$ cat src/rtl/tf_ctrl_pkg.sv
// Shared types and default constants for the twiddle-factor stage sequencer.
// stage_cycles() gives the stall-free length of one stage for a parameter set.
package tf_ctrl_pkg;

   localparam int D_WIDTH_DEF    = 64;
   localparam int NUM_STAGES_DEF = 4;
   localparam int DEPTH_CNT_DEF  = 4;
   localparam int ITE_CNT_DEF    = 16;
   localparam int WEN_DELAY_DEF  = 3;
   localparam int PIPE_LAT_DEF   = 4;
   localparam int TMR_W          = 8;

   typedef enum logic [2:0] {
      IDLE,
      WLOAD,
      WWAIT,
      RUN,
      DRAIN,
      DONE
   } state_e;

   function automatic int stage_cycles(input int wen_delay, input int depth_cnt,
                                       input int ite_cnt, input int pipe_lat);
      return 1 + (wen_delay + 1) + depth_cnt * ite_cnt + pipe_lat;
   endfunction

endpackage

$ cat src/rtl/tf_loop_cnt.sv
// Nested iteration counter: ite wraps into depth, ite3 counts completed octets of ite.
// Cleared by clr, stepped by adv; last flags the final (depth, ite) position.
module tf_loop_cnt #(
   parameter int D_WIDTH   = 64,
   parameter int DEPTH_CNT = 4,
   parameter int ITE_CNT   = 16
) (
   input  logic               clk,
   input  logic               rst_n,
   input  logic               clr,
   input  logic               adv,
   output logic [D_WIDTH-1:0] ite,
   output logic [2:0]         depth,
   output logic [D_WIDTH-1:0] ite3,
   output logic               last
);

   localparam logic [D_WIDTH-1:0] ITE_MAX   = D_WIDTH'(ITE_CNT - 1);
   localparam logic [2:0]         DEPTH_MAX = 3'(DEPTH_CNT - 1);

   assign last = (depth == DEPTH_MAX) && (ite == ITE_MAX);

   always_ff @(posedge clk or negedge rst_n) begin
      if (!rst_n) begin
         ite   <= '0;
         depth <= '0;
         ite3  <= '0;
      end else if (clr) begin
         ite   <= '0;
         depth <= '0;
         ite3  <= '0;
      end else if (adv) begin
         if (ite == ITE_MAX) begin
            ite   <= '0;
            depth <= (depth == DEPTH_MAX) ? 3'd0 : depth + 3'd1;
         end else begin
            ite <= ite + 1'b1;
         end
         if (ite[2:0] == 3'd7) begin
            ite3 <= ite3 + 1'b1;
         end
      end
   end

endmodule

$ cat src/rtl/tf_stage_ctrl.sv
// Stage sequencer for the twiddle-factor generator: loads the base TF, waits out the
// write delay, streams DEPTH_CNT*ITE_CNT reads, drains the pipeline, repeats per stage.
//
// state | meaning
// IDLE  | waiting for start; stage index held at 0
// WLOAD | one-cycle base-TF write strobe
// WWAIT | WEN_DELAY+1 cycles for the delayed write to land
// RUN   | one read per non-stalled cycle, counters step after each read
// DRAIN | PIPE_LAT cycles for the last reads to leave the generator
// DONE  | one-cycle done pulse
module tf_stage_ctrl
   import tf_ctrl_pkg::*;
#(
   parameter int D_WIDTH    = D_WIDTH_DEF,
   parameter int NUM_STAGES = NUM_STAGES_DEF,
   parameter int DEPTH_CNT  = DEPTH_CNT_DEF,
   parameter int ITE_CNT    = ITE_CNT_DEF,
   parameter int WEN_DELAY  = WEN_DELAY_DEF,
   parameter int PIPE_LAT   = PIPE_LAT_DEF
) (
   input  logic               clk,
   input  logic               rst_n,
   input  logic               start,
   input  logic               stall,
   output logic               busy,
   output logic               done,
   output logic               TF_wen,
   output logic               TF_ren,
   output logic               LAST_STAGE,
   output logic [2:0]         l,
   output logic [2:0]         it_depth_cnt,
   output logic [D_WIDTH-1:0] ite_sw_cnt,
   output logic [D_WIDTH-1:0] ite_sw_cnt_ite3
);

   state_e           state, state_nxt;
   logic [TMR_W-1:0] tmr, tmr_nxt;
   logic [2:0]       l_nxt;
   logic             clr, adv, cnt_last;

   tf_loop_cnt #(
      .D_WIDTH   (D_WIDTH),
      .DEPTH_CNT (DEPTH_CNT),
      .ITE_CNT   (ITE_CNT)
   ) u_loop_cnt (
      .clk   (clk),
      .rst_n (rst_n),
      .clr   (clr),
      .adv   (adv),
      .ite   (ite_sw_cnt),
      .depth (it_depth_cnt),
      .ite3  (ite_sw_cnt_ite3),
      .last  (cnt_last)
   );

   always_ff @(posedge clk or negedge rst_n) begin
      if (!rst_n) begin
         state <= IDLE;
         tmr   <= '0;
         l     <= '0;
      end else begin
         state <= state_nxt;
         tmr   <= tmr_nxt;
         l     <= l_nxt;
      end
   end

   always_comb begin
      state_nxt = state;
      tmr_nxt   = tmr;
      l_nxt     = l;
      clr       = 1'b0;
      adv       = 1'b0;
      case (state)
         IDLE: begin
            l_nxt = '0;
            if (start) begin
               state_nxt = WLOAD;
               clr       = 1'b1;
            end
         end
         WLOAD: begin
            state_nxt = WWAIT;
            tmr_nxt   = TMR_W'(WEN_DELAY);
         end
         WWAIT: begin
            if (tmr == '0) state_nxt = RUN;
            else           tmr_nxt   = tmr - 1'b1;
         end
         RUN: begin
            // the final read leaves the counters on their last position
            if (!stall) begin
               if (cnt_last) begin
                  state_nxt = DRAIN;
                  tmr_nxt   = TMR_W'(PIPE_LAT - 1);
               end else begin
                  adv = 1'b1;
               end
            end
         end
         DRAIN: begin
            if (tmr != '0) begin
               tmr_nxt = tmr - 1'b1;
            end else if (LAST_STAGE) begin
               state_nxt = DONE;
            end else begin
               state_nxt = WLOAD;
               l_nxt     = l + 3'd1;
               clr       = 1'b1;
            end
         end
         DONE: begin
            state_nxt = IDLE;
            l_nxt     = '0;
         end
         default: state_nxt = IDLE;
      endcase
   end

   assign busy       = (state != IDLE);
   assign done       = (state == DONE);
   assign TF_wen     = (state == WLOAD);
   // stall gates the read strobe in the same cycle so a frozen cycle issues no read
   assign TF_ren     = (state == RUN) && !stall;
   assign LAST_STAGE = (l == 3'(NUM_STAGES - 1));

endmodule
$ cat config.mk
export PLATFORM = asap7
export DESIGN_NAME = tf_stage_ctrl
export DESIGN_NICKNAME = d
export VERILOG_FILES = /design/src/rtl/tf_ctrl_pkg.sv /design/src/rtl/tf_loop_cnt.sv /design/src/rtl/tf_stage_ctrl.sv
export SDC_FILE = /design/constraint.sdc
export NUM_CORES = 1
export LEC_CHECK = 0
export BUFFER_PORTS_ARGS = -buffer_cell BUFx2_ASAP7_75t_R
export CORE_MARGIN = 2
export CORE_UTILIZATION = 59
export CORNER = TC
export DETAILED_ROUTE_END_ITERATION = 6
export PLACE_DENSITY = 0.85
export SYNTH_ARGS = -nofsm -noshare
export SYNTH_HDL_FRONTEND = slang
export SYNTH_SLANG_ARGS = --single-unit
$ cat constraint.sdc
# times in ps, capacitances in fF
create_clock -name clk -period 518 [get_ports clk]
set_input_delay 51.8 -clock clk [delete_from_list [all_inputs] [get_ports clk]]
set_output_delay 51.8 -clock clk [all_outputs]
set_load 2 [all_outputs]
==> flow_summary.toml <==
[clock_network]
clock_tree.buffer_depth = 2
htreeDepth = 4
cts_tree = "built"
cts_buffers = 17
cts_resized = 0
clock_sinks = 145
clk_pin_slew_worst_paths_ps = 16
hold_buffers = 1
cts_setup_buffers = 0
clkLatencyLatePin_ps = 89
ctsRootBufferMaster = "BUFx4"

[logic_synthesis]
synth.top_cell.area_share_pct = 42.65
synth-seq-cells = 145
synth_area_um2 = 128.9
syn_area_per_cell_um2 = 0.1351
synth_commonest_cells = "INVx1, DFFASRHQNx1, OR3x1"
yosysTopAreaCell = "DFFASRHQNx1"
synth_top_flop_cell = "DFFASRHQNx1"
synth_xor_area_share_pct = 6.845
synth.area.top_cells = "DFFASRHQNx1, XNOR2x2, OR4x1"
synthAdderAreaFrac_pct = 0
synth_comb_area_leader = "simple AND/OR/NAND/NOR gates"
yosysMostFrequentCell = "INVx1"
syn_inst = 954
yosys.area_share.simple_pct = 32.36
ys_warn_count = 1
ys_seq_area_share_pct = 42.65
async_flop_share_pct = 100.0
synth.distinct_cells = 30
synth_compound_area_share_pct = 10.40

[routing]
vias_per_cell = 7.672
m2_length_um = 991
wl_m4_um = 426
first_pass_iters = 4
wl_um = 3032
m3_length_um = 1523
vias = 10342
final_antenna_net_count = 0
post_drt_wl_per_cell_um = 2.249
route.detailed.drc = 0
drt_iter0_drc = 336

[setup_path]
cp.arrival_ps = 574
cp.required_ps = 595
crit_path_end_kind = "flop"
crit_path_start = "tmr[0]$_DFFE_PN0P_"
path_class = "reg -> reg"
worstSetupStartpointType = "flop"
crit_path_max_fanout = 117
timing.rr.start = "tmr[0]$_DFFE_PN0P_"

[power]
power_density_mw_per_mm2 = 4468
p_leak_nw = 109.8
internal_power_mw = 0.4854
switching_share_pct = 28.52
p_comb_share_pct = 11.0
peakVddDrop_uv = 2094
clockPowerShare_pct = 47.6
seqPwrFrac_pct = 41.3
p_switching_mw = 0.1937
power_mw = 0.6792

[placement]
port_buffers = 142
dpl-instance-area_um2 = 146.6
dp_slack_ps = 65.86
globalplace.congestion = 0.5924
dpl.hpwl_um = 2235

[worst_hold_path]
min_path_type = "in -> reg"
min_from = "stall"

[sta]
fin_crit_sh_pct = 95.85
worstMarginPinSlew_ps = 287.6
grt_setup_unrepaired = "false"
timing.setup.tns_ps = 0
min_period_ps = 496.5
slew_viol_final = 0
finalSetupViolCount = 0
relSlewSlack_pct = 10.14
fin_ws_ps = 21.52
clock_skew_ps = 9.021
max_freq_mhz = 2014
hold_violations = 0

[grt]
grt_pass1_wl_um = 4683
grt_pass1_vias = 9238
grt_max_degree = 118
grt_overflow = 0
grt_usage_pct = 10.24

[floorplanning]
initial_core_util_pct = 60.18
dieArea_um2 = 352.7
pin_count = 143
coreArea_um2 = 214.2
die_w_um = 18.78
num_rows = 54
die_y_um = 18.78

[finish]
synthToLayoutAreaGrowth_pct = 17.95
multi_input_area_um2 = 63.92
fin_nets = 1231
fin_area_um2 = 152.0
final_layout_size_suffix_gt1_share_pct = 29.44
area.sequential_um2 = 54.97
antenna_cells = 0
fillers = 1136

[job]
maxCapViolCount = 0

[status]
status = "finished, final reports clean"
-- worst max-delay path: stages (launching register included) --
cell and delay, ps:
DFFASRHQNx1 76, AND3x1 44, AND3x1 41, AND4x1 44
AND3x1 40, AOI21x1 16, BUFx10 33, OA211x2 107
-- power groups by stage --
stage | Combinational [mW] | Sequential (mW) | Clock (mW)
2_1_floorplan | 0.0522 | 0.281 | 0
6_report | 0.0750 | 0.281 | 0.324
3_3_place_gp | 0.0741 | 0.286 | 0
3_5_place_dp | 0.0749 | 0.286 | 0
4_1_cts | 0.0753 | 0.280 | 0.324
5_1_grt | 0.0796 | 0.281 | 0.336
-- sequential cells by signal, summed over array words and instances, names as in the netlist --
name,flops
u_loop_cnt.ite,64
u_loop_cnt.ite3,64
l,3
tmr,8
state,3
u_loop_cnt.depth,3
-- final cells by class --
| cell class | count | area share (%) |
|---|---|---|
| Multi-Input combinational cell | 612 | 42.05 |
| Tap cell | 108 | 2.072 |
| Timing Repair Buffer | 156 | 7.769 |
| Clock inverter | 6 | 0.3261 |
| Clock buffer | 26 | 3.127 |
| Sequential cell | 145 | 36.16 |
| Tie cell | 145 | 4.172 |
| Inverter | 150 | 4.326 |
-- routing by layer --
layer / share of wire (%) / vias up / track usage [%]
M7: 0 / - / 0.03258
M6: 0 / 0 / 0.01756
M3: 50 / 911 / 21.20
M2: 33 / 5580 / 23.12
M4: 14 / 120 / 3.369
M5: 3.0 / 0 / 2.188
M1: - / 3731 / -
-- logic make-up (layout without fill, tap and decap cells) --
group	after synthesis	in the layout
AOI/OAI and AO/OA	116	116
xor gates and xnor gates	55	55
buffers and inverters	196	338
DFF	145	145
other	1	145
and+or+nand+nor	441	441
-- metrics by stage --
step / utilization [%] / hold WS (ps) / cells
floorplan: - / 30.64 / 1098
detailed placement: 68.46 / 56.61 / 1314
global placement: 68.46 / 56.15 / 1314
finish: 70.98 / 5.438 / 1348
CTS: 70.95 / 0.2519 / 1347
global route: 70.98 / 2.468 / 1348
-- path summary, 6_finish.rpt --
path / end / slack (ps) / cells past startpoint
max: u_loop_cnt.ite[43]$_DFFE_PN0P_ / 22 / 7
min: state[2]$_DFFE_PN0P_ / 5 / 3
max reg2reg: u_loop_cnt.ite[43]$_DFFE_PN0P_ / 22 / 7
min reg2reg: tmr[2]$_DFFE_PN0P_ / 57 / 1
max in group asynchronous: u_loop_cnt.ite3[21]$_DFFE_PN0P_ / 356 / 3
min in group asynchronous: u_loop_cnt.ite3[60]$_DFFE_PN0P_ / 8 / 2
-- layout by cell type, fill, tap and decap left out, types with 3 or more instances in the layout --
cell type / netlist / layout
BUFx2: 45 / 146
OR2x2: 25 / 25
INVx1: 149 / 149
NAND2x1: 23 / 23
BUFx10: 0 / 21
AOI21x1: 12 / 12
AOI211x1: 7 / 7
XNOR2x2: 54 / 54
AND3x1: 61 / 61
AO21x1: 19 / 19
OA21x2: 9 / 9
OR5x1: 31 / 31
INVx3: 0 / 3
AND4x1: 26 / 26
BUFx3: 1 / 9
AND2x2: 61 / 61
OAI21x1: 46 / 46
DFFASRHQNx1: 145 / 145
OR4x1: 82 / 82
TIEHIx1: 1 / 145
NOR3x1: 3 / 3
OA211x2: 20 / 20
OR4x2: 4 / 4
NOR2x1: 20 / 20
AND5x1: 10 / 10
OR3x1: 94 / 94
(Power assumes the default switching activity.)
